**src/rtl/snoop_loader.sv**
```systemverilog
// rtl/snoop_loader.sv - byte-stream command interpreter driving the discus snoop port
module snoop_loader #(
  parameter int READ_LAT = 2,
  parameter int TIMEOUT  = 1000000
) (
  input  logic       clk,
  input  logic       reset,
  input  logic [7:0] rx_data,
  input  logic       rx_valid,
  output logic [7:0] tx_data,
  output logic       tx_valid,
  input  logic       tx_ready,
  output logic       busy,
  output logic       cpu_reset,
  output logic [7:0] snoopa,
  output logic [7:0] snoopd,
  output logic       snoopp,
  input  logic [7:0] snoopq
);

  localparam int TW = $clog2(TIMEOUT + 1);
  localparam int RW = (READ_LAT < 1) ? 1 : $clog2(READ_LAT + 1);

  typedef enum logic [3:0] {
    IDLE, W_ADDR, W_DATA, L_ADDR, L_CNT, L_DATA, R_ADDR, RD_WAIT, TX
  } state_t;

  state_t        state;
  logic [7:0]    addr;     // target address, auto-increments during block load
  logic [7:0]    rem;      // block-load bytes remaining minus one (255 = 256 bytes)
  logic [TW-1:0] tcnt;     // idle cycles since the last byte of a command
  logic [RW-1:0] rd_cnt;   // cycles spent waiting for snoopq

  // Command FSM; every output is a register updated here.
  always_ff @(posedge clk) begin
    if (reset) begin
      state     <= IDLE;
      addr      <= '0;
      rem       <= '0;
      tcnt      <= '0;
      rd_cnt    <= '0;
      cpu_reset <= 1'b1;
      snoopa    <= '0;
      snoopd    <= '0;
      snoopp    <= 1'b0;
      tx_valid  <= 1'b0;
      tx_data   <= '0;
      busy      <= 1'b0;
    end else begin
      snoopp <= 1'b0;
      case (state)
        IDLE: begin
          tcnt <= '0;
          if (rx_valid) begin
            case (rx_data)
              8'h48:   cpu_reset <= 1'b1;
              8'h47:   cpu_reset <= 1'b0;
              8'h57:   state <= W_ADDR;
              8'h4C:   state <= L_ADDR;
              8'h52:   state <= R_ADDR;
              default: ;
            endcase
          end
        end
        W_ADDR, W_DATA, L_ADDR, L_CNT, L_DATA, R_ADDR: begin
          if (rx_valid) begin
            tcnt <= '0;
            case (state)
              W_ADDR: begin
                addr  <= rx_data;
                state <= W_DATA;
              end
              W_DATA: begin
                snoopa <= addr;
                snoopd <= rx_data;
                snoopp <= 1'b1;
                state  <= IDLE;
              end
              L_ADDR: begin
                addr  <= rx_data;
                state <= L_CNT;
              end
              L_CNT: begin
                rem   <= rx_data - 8'd1;
                state <= L_DATA;
              end
              L_DATA: begin
                snoopa <= addr;
                snoopd <= rx_data;
                snoopp <= 1'b1;
                addr   <= addr + 8'd1;
                if (rem == 8'd0) state <= IDLE;
                else             rem   <= rem - 8'd1;
              end
              R_ADDR: begin
                snoopa <= rx_data;
                rd_cnt <= '0;
                busy   <= 1'b1;
                state  <= RD_WAIT;
              end
              default: state <= IDLE;
            endcase
          end else if (tcnt == TW'(TIMEOUT - 1)) begin
            tcnt  <= '0;
            state <= IDLE;
          end else begin
            tcnt <= tcnt + TW'(1);
          end
        end
        RD_WAIT: begin
          if (rd_cnt == RW'(READ_LAT)) begin
            tx_data  <= snoopq;
            tx_valid <= 1'b1;
            state    <= TX;
          end else begin
            rd_cnt <= rd_cnt + RW'(1);
          end
        end
        TX: begin
          if (tx_ready) begin
            tx_valid <= 1'b0;
            busy     <= 1'b0;
            state    <= IDLE;
          end
        end
        default: state <= IDLE;
      endcase
    end
  end

endmodule

```
**config.mk**
```make
export PLATFORM = asap7
export DESIGN_NAME = snoop_loader
export DESIGN_NICKNAME = d
export VERILOG_FILES = /design/src/rtl/snoop_loader.sv
export SDC_FILE = /design/constraint.sdc
export NUM_CORES = 1
export LEC_CHECK = 0
export BUFFER_PORTS_ARGS = -buffer_cell BUFx4_ASAP7_75t_R
export CORE_MARGIN = 1
export CORE_UTILIZATION = 49
export CORNER = TC
export DETAILED_ROUTE_END_ITERATION = 8
export PLACE_DENSITY = 0.8
export SLEW_MARGIN = 25
export SYNTH_ARGS = -nofsm -noshare
export SYNTH_HDL_FRONTEND = slang
export SYNTH_SLANG_ARGS = --single-unit
```
**constraint.sdc**
```tcl
# times in ps, capacitances in fF
create_clock -name clk -period 920 [get_ports clk]
set_input_delay 138 -clock clk [delete_from_list [all_inputs] [get_ports clk]]
set_output_delay 138 -clock clk [all_outputs]
set_load 2 [all_outputs]
```
==> flow_metrics.env, run 1 <==
export IMPL_status="finished, final reports clean"
export IMPL_clk_pin_slew_ps=24
export IMPL_final_area_um2=66.0
export IMPL_cts_resized=0
export IMPL_cts_tree="done"
export IMPL_die_w_um=13.0
export IMPL_layout_common_cells="DFFHQNx1 (70), INVx1 (58), BUFx4 (56)"
export IMPL_critPathMaxStageDelay_ps=98
export IMPL_die_y_um=13.0
export IMPL_port_buffers=47
export IMPL_yosysWarnings=1
export IMPL_clock_path_buffers=2
export IMPL_crit_slowest_cell="OR4x1"
export IMPL_cp_common_cell="OA31x2"
export IMPL_ios=48
export IMPL_powerDensity_nw_per_um2=2790
export IMPL_drive_gt1_share_pct=31.7
export IMPL_slew_violations=0
export IMPL_drc=0
export IMPL_critPathMaxFanout=17
export IMPL_cts_max_level=3
export IMPL_track_usage_pct=8.02
export IMPL_core_um2=118
export IMPL_holdPathStages=1
export IMPL_reg2regPathDepth=6
export IMPL_fin_util_pct=55.7
export IMPL_max_freq_mhz=2340
export IMPL_ant_nets=0
export IMPL_grt_max_degree=21
export IMPL_synth_cell_types=40
export IMPL_overflow=0
export IMPL_postSynthAreaPerCell_um2=0.122
export IMPL_cts_setup_buffers=0
export IMPL_wire_per_inst_um=1.81
export IMPL_firstDrtPassIters=3
export IMPL_cap_violations=0
export IMPL_fp_dieArea_um2=170
export IMPL_syn_num_nets=509
export IMPL_hold_start="tx_valid"
export IMPL_core_rowCount=40
export IMPL_drtIter0Drc=112
export IMPL_critPathKind="reg -> reg"
export IMPL_fin_crit_ps=428
export IMPL_final_common_cell="DFFHQNx1"
export IMPL_power_total_uw=184
export IMPL_p_leak_nw=64.9
export IMPL_numCtsBuffers=9
export IMPL_synth_cells=489
export IMPL_fin_worst_skew_ps=4.74
export IMPL_crit_arrival_ps=481
export IMPL_grt_pass1_vias=3885
export IMPL_cts_hold_buffers=0
export IMPL_reg2reg_slack_ps=492
export IMPL_cp_start_kind="flop"
export IMPL_hold_viol=0
export IMPL_cts_sinks=70
export IMPL_clk_latency_ps=64
export IMPL_postPlaceCellArea_um2=64.2
export IMPL_crit_required_ps=973
export IMPL_stdcell_count=601
export IMPL_layout_worst_path_cycle_share_pct=46.5
export IMPL_irDropWorstVdd_uv=1460
export IMPL_place_congestion=0.542
export IMPL_vias_per_cell=7.33
export IMPL_fin_nets=536
export IMPL_ys_ff_latch=70
export IMPL_end_kind="flop"
export IMPL_ys_seq_area_share_pct=34.3
export IMPL_antenna_cells=0
export IMPL_grt_pass1_wl_mm=1.78
export IMPL_setup_tns_ps=0
export IMPL_vias=4406
export IMPL_r2r_start="state[3]"
export IMPL_rsz0062_at_grt="false"
export IMPL_worst_pin_slew_ps=146
export IMPL_synthFlopType="DFFHQNx1"
export IMPL_synth_area_um2=59.5
export IMPL_start_util_pct=50.3
export IMPL_root_buffer="BUFx4"
export IMPL_crit_chain="INVx1, OR4x1, AOI21x1, OA31x2, AO32x1, OA31x2"
export IMPL_area_growth_pct=10.9
export IMPL_placed_cells=585
export IMPL_hold_path_endpoint="tx_valid"
export IMPL_synthArstFlopShare_pct=0
export IMPL_routed_wl_mm=1.09
export IMPL_max_slew_margin_pct=54.2
export IMPL_timing_rr_end="rem[5]"
export IMPL_hold_path_class="reg -> reg"
export IMPL_dpl_hpwl_um=794
export IMPL_setup_violations=0
worst max-delay path, delay by kind of cell, from the launching register on:
kind / cells / cell delay, ps
AOI/OAI and AO/OA: 4 / 157
DFF: 1 / 97
buffers and inverters: 1 / 60
and+or+nand+nor: 1 / 98
per-layer routing:
metal	vias up	GRT usage (%)	wire length (um)
M5	0	2.10	25
M7	-	0	0
M4	28	2.54	127
M6	0	0	0
M1	1737	-	-
M2	2369	20.6	447
M3	272	14.2	490
cell type report:
type                       instances  area, um2
clock buffer                      12       1.44
multi-input combinational        325       33.7
clock inverter                     4      0.321
timing repair buffer              49       5.09
sequential                        70       20.4
fill                             593       52.4
tap                               80       2.33
inverter                          61       2.73
kinds of logic (layout without fill, tap and decap cells):
logic type	count (synthesis)	count (layout)	synth area share, %
flip-flops	70	70	34.3
buffers and inverters	94	126	9.14
AO/OA/AOI/OAI	112	112	22.0
AND/OR/NAND/NOR	202	202	31.6
XOR/XNOR	11	11	2.99
Yosys cell counts, types with 2 or more instances:
cell type | n | area share (%)
AND2x2 | 23 | 3.4
AND2x4 | 2 | 0.49
AND3x1 | 32 | 4.7
AND4x1 | 15 | 2.6
AND5x1 | 7 | 1.4
AO211x2 | 2 | 0.78
AO21x1 | 33 | 4.9
AO221x1 | 3 | 0.73
AO22x1 | 6 | 1.3
AO32x1 | 5 | 0.98
AOI211x1 | 3 | 0.88
AOI21x1 | 7 | 1.4
BUFx2 | 22 | 2.7
BUFx3 | 8 | 1.2
BUFx6f | 2 | 0.49
DFFHQNx1 | 70 | 34
INVx1 | 58 | 4.3
INVx2 | 2 | 0.20
NAND2x1 | 50 | 7.3
NOR2x1 | 24 | 3.5
NOR3x1 | 2 | 0.54
OA211x2 | 30 | 5.9
OA21x2 | 12 | 2.1
OA31x2 | 3 | 1.1
OAI21x1 | 4 | 0.78
OAI22x1 | 2 | 0.49
OR2x2 | 12 | 1.8
OR3x1 | 22 | 3.2
OR4x1 | 9 | 1.5
XNOR2x2 | 3 | 0.81
XOR2x2 | 7 | 1.9
worst max-delay path by stage:
stage | cells after the start | from | slack (ps) | end
after CTS | 6 | state[3] | 498 | rem[5]
after floorplan | 7 | rx_data[0] | 565 | rem[5]
final | 6 | state[3] | 492 | rem[5]
after detailed placement | 6 | state[3] | 496 | rem[5]
after global routing | 6 | state[3] | 481 | rem[5]
after global placement | 4 | reset | 494 | tcnt[12]
power by group:
group          internal (mW)  switching, mW  leakage (nW)
clock                 0.0306         0.0332          2.18
combinational         0.0112         0.0147          47.4
sequential            0.0917        0.00268          15.3
sequential cells by signal, indices dropped and copies added (netlist names), 2 cells and up:
signal,cells
addr,8
rd_cnt,2
rem,8
snoopa,8
snoopd,8
state,4
tcnt,20
tx_data,8
metrics by stage:
stage / hold WS (ps) / worst slack, ps
floorplan: 56.6 / 565
global placement: 59.3 / 494
detailed placement: 61.9 / 496
CTS: 61.6 / 498
global route: 65.8 / 481
finish: 60.8 / 492
Power figures use the tool's default switching activity.
==> run 2, diff against run 1 <==
--- a/config.mk
+++ b/config.mk
@@ -10,7 +10,7 @@
 export CORE_UTILIZATION = 49
 export CORNER = TC
 export DETAILED_ROUTE_END_ITERATION = 8
-export PLACE_DENSITY = 0.8
+export PLACE_DENSITY = 0.83
 export SLEW_MARGIN = 25
 export SYNTH_ARGS = -nofsm -noshare
 export SYNTH_HDL_FRONTEND = slang
==> constraint.sdc (replaced) <==
# times in ps, capacitances in fF
create_clock -name clk -period 380 [get_ports clk]
set_input_delay 57 -clock clk [delete_from_list [all_inputs] [get_ports clk]]
set_output_delay 57 -clock clk [all_outputs]
set_load 2 [all_outputs]
==> run 2 against run 1 <==
Critical endpoint is now snoopa[7]. Fmax up 24%. Register-to-register slack got worse by 460 ps. Critical path depth did not move. Critical path type unchanged. Flip-flop and latch count unchanged. Largest power group unchanged. Final area rose by 1.4%.
==> flow_metrics.env, run 2 (same netlist as run 1, synthesis figures left out) <==
export IMPL_status="finished, final reports clean"
export IMPL_clock_power_share_pct=37.7
export IMPL_end_kind="flop"
export IMPL_crit_required_ps=438
export IMPL_cts_setup_buffers=0
export IMPL_rsz0062_at_grt="false"
export IMPL_top_register="tcnt"
export IMPL_cts_tree="done"
export IMPL_firstDrtPassIters=4
export IMPL_root_buffer="BUFx4"
export IMPL_overflow=0
export IMPL_fin_crit_ps=344
export IMPL_vias_per_cell=7.11
export IMPL_core_um2=118
export IMPL_cts_resized=0
export IMPL_stdcell_count=608
export IMPL_fp_dieArea_um2=170
export IMPL_largest_register_ffs=20
export IMPL_top_usage_layer="M2"
export IMPL_core_rowCount=40
export IMPL_numCtsBuffers=9
export IMPL_antenna_cells=0
export IMPL_cts_hold_buffers=0
export IMPL_critPathKind="reg -> reg"
export IMPL_max_slew_margin_pct=56.6
export IMPL_drive_gt1_share_pct=32.6
export IMPL_max_freq_mhz=2910
export IMPL_nFillCells=602
export IMPL_die_y_um=13.0
export IMPL_fin_nets=544
export IMPL_routed_wl_mm=1.13
export IMPL_cp_start_kind="flop"
export IMPL_hold_viol=0
export IMPL_clock_path_buffers=2
export IMPL_seqPwrFrac_pct=48.4
export IMPL_holdPathStages=2
export IMPL_grtUsagem4_pct=2.30
export IMPL_grt_max_degree=23
export IMPL_setup_violations=0
export IMPL_grt_pass1_wl_mm=1.81
export IMPL_drtIter0Drc=124
export IMPL_cts_sinks=70
export IMPL_irDropWorstVdd_uv=4340
export IMPL_hold_path_class="in -> reg"
export IMPL_p_int_uw=349
export IMPL_powerDensity_nw_per_um2=7020
export IMPL_setup_tns_ps=0
export IMPL_ant_nets=0
export IMPL_layout_common_cells="DFFHQNx1 (70), INVx1 (58), BUFx4 (56)"
export IMPL_reg2regPathDepth=6
export IMPL_layout_worst_path_cycle_share_pct=90.5
export IMPL_critPathMaxFanout=16
export IMPL_final_common_cell="DFFHQNx1"
export IMPL_placed_cells=593
export IMPL_place_congestion=0.580
export IMPL_wire_per_inst_um=1.85
export IMPL_ios=48
export IMPL_cts_max_level=3
export IMPL_die_w_um=13.0
export IMPL_port_buffers=47
export IMPL_area_growth_pct=12.4
export IMPL_crit_arrival_ps=402
export IMPL_worst_pin_slew_ps=139
export IMPL_clk_pin_slew_ps=24
export IMPL_drc=0
export IMPL_p_leak_nw=67.1
export IMPL_grt_pass1_vias=3966
export IMPL_vias=4320
export IMPL_track_usage_pct=8.19
export IMPL_start_util_pct=50.3
export IMPL_slew_violations=0
export IMPL_dpl_hpwl_um=822
export IMPL_fin_worst_skew_ps=3.97
export IMPL_cap_violations=0
export IMPL_combPwrFrac_pct=14.0
export IMPL_p_sw_uw=121
export IMPL_clk_latency_ps=63
export IMPL_use_m2_pct=19.2
export IMPL_switching_share_pct=25.7
export IMPL_m3_usage_pct=16.0
-- run 2: changes by cell type in the layout (fill, tap and decap cells not counted), sizes merged --
cell  change
BUF      +10
INV       -3
-- run 2: layer usage --
metal	share of wire, %	wire (um)	vias to the layer above
M7	0	0	-
M6	0.089	1	0
M5	2.3	26	2
M4	11	124	23
M3	48	541	243
M2	38	432	2300
M1	-	-	1752
-- run 2: cell type report --
class | count | area [um2] | area share, %
well taps | 80 | 2.33 | 3.49
multi-input cells | 325 | 33.7 | 50.3
flip-flops and latches | 70 | 20.4 | 30.5
inverters | 61 | 2.73 | 4.08
clock buffers | 14 | 1.95 | 2.92
repair buffers | 57 | 5.73 | 8.57
clock inverters | 1 | 0.0729 | 0.109
-- run 2: final timing paths --
check / to / slack [ps] / start
setup / recovery: snoopa[7] / 36 / state[2]
hold / removal: addr[7] / 24 / reset
setup reg to reg: snoopa[7] / 36 / state[2]
hold reg to reg: tx_valid / 60 / tx_valid
-- run 2: critical path: stages (launching register included) --
cell and delay [ps]:
DFFHQNx1 93, INVx2 50, OR3x1 34, AO21x1 73, NOR2x1 26, AO21x1 26, OA211x2 31
-- run 2: per-stage QoR --
step | utilization, % | power [mW] | hold slack [ps] | setup WS (ps) | area (um2)
floorplan | - | 0.290 | 56.6 | 72.5 | 59.5
global placement | 54.8 | 0.300 | 58.9 | 46.4 | 64.9
detailed placement | 54.8 | 0.301 | 60.4 | 38.9 | 64.9
CTS | 56.5 | 0.470 | 20.8 | 38.5 | 66.9
global route | 56.5 | 0.480 | 21.0 | 26.8 | 66.9
finish | 56.5 | 0.469 | 23.8 | 36.0 | 66.9
-- run 2: power groups by stage --
stage,registers [mW],clock network (mW),logic (mW)
6_report,0.227,0.177,0.0657
5_1_grt,0.227,0.185,0.0685
4_1_cts,0.227,0.178,0.0650
3_5_place_dp,0.236,0,0.0649
3_3_place_gp,0.236,0,0.0640
2_1_floorplan,0.235,0,0.0553
==> run 3, diff against run 2 <==
--- a/config.mk
+++ b/config.mk
@@ -7,10 +7,10 @@
 export LEC_CHECK = 0
 export BUFFER_PORTS_ARGS = -buffer_cell BUFx4_ASAP7_75t_R
 export CORE_MARGIN = 1
-export CORE_UTILIZATION = 49
+export CORE_UTILIZATION = 54
 export CORNER = TC
 export DETAILED_ROUTE_END_ITERATION = 8
-export PLACE_DENSITY = 0.83
+export PLACE_DENSITY = 0.89
 export SLEW_MARGIN = 25
 export SYNTH_ARGS = -nofsm -noshare
 export SYNTH_HDL_FRONTEND = slang
==> run 3 against run 2 <==
Sequential share of layout area grew 0.33 points. Global-route usage increased by 0.64 points. Wire length down 1.9%. Clock skew increased by 3.0 ps. Highest routed layer is now M5. Die area fell by 7.9%.
==> flow_metrics.env, run 3 (same netlist as run 1, synthesis figures left out) <==
export IMPL_placed_cells=588
export IMPL_cts_max_level=3
export IMPL_cts_hold_buffers=0
export IMPL_p_leak_nw=65.9
export IMPL_worst_pin_slew_ps=139
export IMPL_routed_wl_mm=1.11
export IMPL_whs_ps=18.6
export IMPL_status="finished, final reports clean"
export IMPL_core_rowCount=38
export IMPL_grt_pass1_wl_mm=1.79
export IMPL_critPathTopFamily="simple AND/OR/NAND/NOR gates"
export IMPL_slew_violations=0
export IMPL_irDropWorstVdd_uv=3090
export IMPL_cts_resized=0
export IMPL_drive_gt1_share_pct=32.6
export IMPL_max_freq_mhz=2890
export IMPL_port_buffers=47
export IMPL_firstDrtPassIters=4
export IMPL_drc=0
export IMPL_hold_path_class="in -> reg"
export IMPL_ios=48
export IMPL_numCtsBuffers=9
export IMPL_critPathKind="reg -> reg"
export IMPL_crit_slowest_cell="DFFHQNx1"
export IMPL_crit_arrival_ps=396
export IMPL_grt_pass1_vias=4008
export IMPL_cp_start_kind="flop"
export IMPL_fp_dieArea_um2=156
export IMPL_dpl_hpwl_um=825
export IMPL_layout_worst_path_cycle_share_pct=91.0
export IMPL_wire_per_inst_um=1.83
export IMPL_crit_required_ps=430
export IMPL_end_kind="flop"
export IMPL_overflow=0
export IMPL_fin_crit_ps=346
export IMPL_cts_setup_buffers=0
export IMPL_top_register="tcnt"
export IMPL_clock_path_buffers=2
export IMPL_fin_worst_skew_ps=6.95
export IMPL_path_buf_inv=0
export IMPL_rsz0062_at_grt="false"
export IMPL_crit_chain="NOR3x2, OR3x2, OR3x1, OR3x1, XOR2x2, AND2x2"
export IMPL_antenna_cells=0
export IMPL_place_congestion=0.578
export IMPL_cap_violations=0
export IMPL_setup_violations=0
export IMPL_start_util_pct=55.7
export IMPL_clk_latency_ps=64
export IMPL_die_w_um=12.5
export IMPL_postPlaceCellArea_um2=64.6
export IMPL_layout_common_cells="DFFHQNx1 (70), INVx1 (58), NAND2x1 (50)"
export IMPL_final_common_cell="DFFHQNx1"
export IMPL_track_usage_pct=8.83
export IMPL_die_y_um=12.5
export IMPL_core_um2=107
export IMPL_critPathMaxStageDelay_ps=99
export IMPL_stdcell_count=604
export IMPL_critPathMaxFanout=10
export IMPL_max_slew_margin_pct=56.7
export IMPL_grt_max_degree=29
export IMPL_hold_viol=0
export IMPL_cts_tree="done"
export IMPL_vias=4346
export IMPL_setup_tns_ps=0
export IMPL_root_buffer="BUFx2"
export IMPL_ant_nets=0
export IMPL_final_area_um2=66.2
export IMPL_largest_register_ffs=20
export IMPL_vias_per_cell=7.20
export IMPL_cts_sinks=70
export IMPL_fin_nets=543
export IMPL_cp_common_cell="OR3x1"
export IMPL_area_growth_pct=11.2
export IMPL_powerDensity_nw_per_um2=6520
export IMPL_clk_pin_slew_ps=36
export IMPL_drtIter0Drc=99
## run 3: changes by cell type in the layout (fill, tap and decap cells not counted), sizes merged
cell  previous run  this run
INV             62        63
BUF             71        70
## run 3: layout make-up
cell class | instances | area (um2)
Timing Repair Buffer | 56 | 5.58
Fill cell | 522 | 40.8
Multi-Input combinational cell | 325 | 33.7
Clock inverter | 2 | 0.146
Clock buffer | 14 | 1.43
Tap cell | 76 | 2.22
Inverter | 61 | 2.73
Sequential cell | 70 | 20.4
## run 3: path summary, 6_finish.rpt
kind / slack, ps / depth (start not counted) / startpoint / endpoint
min: 19 / 2 / reset / rem[2]
max: 34 / 6 / state[2] / tcnt[8]
max reg2reg: 34 / 6 / state[2] / tcnt[8]
min reg2reg: 60 / 1 / tx_valid / tx_valid
## run 3: metal layers
metal  GRT usage, %  wire length [um]  up-vias
M1                -                 -     1751
M2             20.2               417     2296
M3             17.6               533      266
M4             2.46               127       33
M5             2.79                28        0
M6                0                 0        0
M7                0                 0        -
## run 3: power breakdown
part           leakage [nW]  internal [mW]  switching, mW
combinational          48.7         0.0275         0.0372
sequential             15.3          0.221        0.00554
clock                  1.82         0.0642         0.0759
total                  65.9          0.313          0.119
## run 3: per-stage QoR
step | utilization [%] | total power, mW | setup slack, ps
2_1_floorplan | - | 0.290 | 72.5
3_3_place_gp | 60.4 | 0.300 | 47.0
3_5_place_dp | 60.4 | 0.301 | 41.3
4_1_cts | 61.9 | 0.432 | 36.3
5_1_grt | 61.9 | 0.443 | 26.7
6_report | 61.9 | 0.432 | 34.4
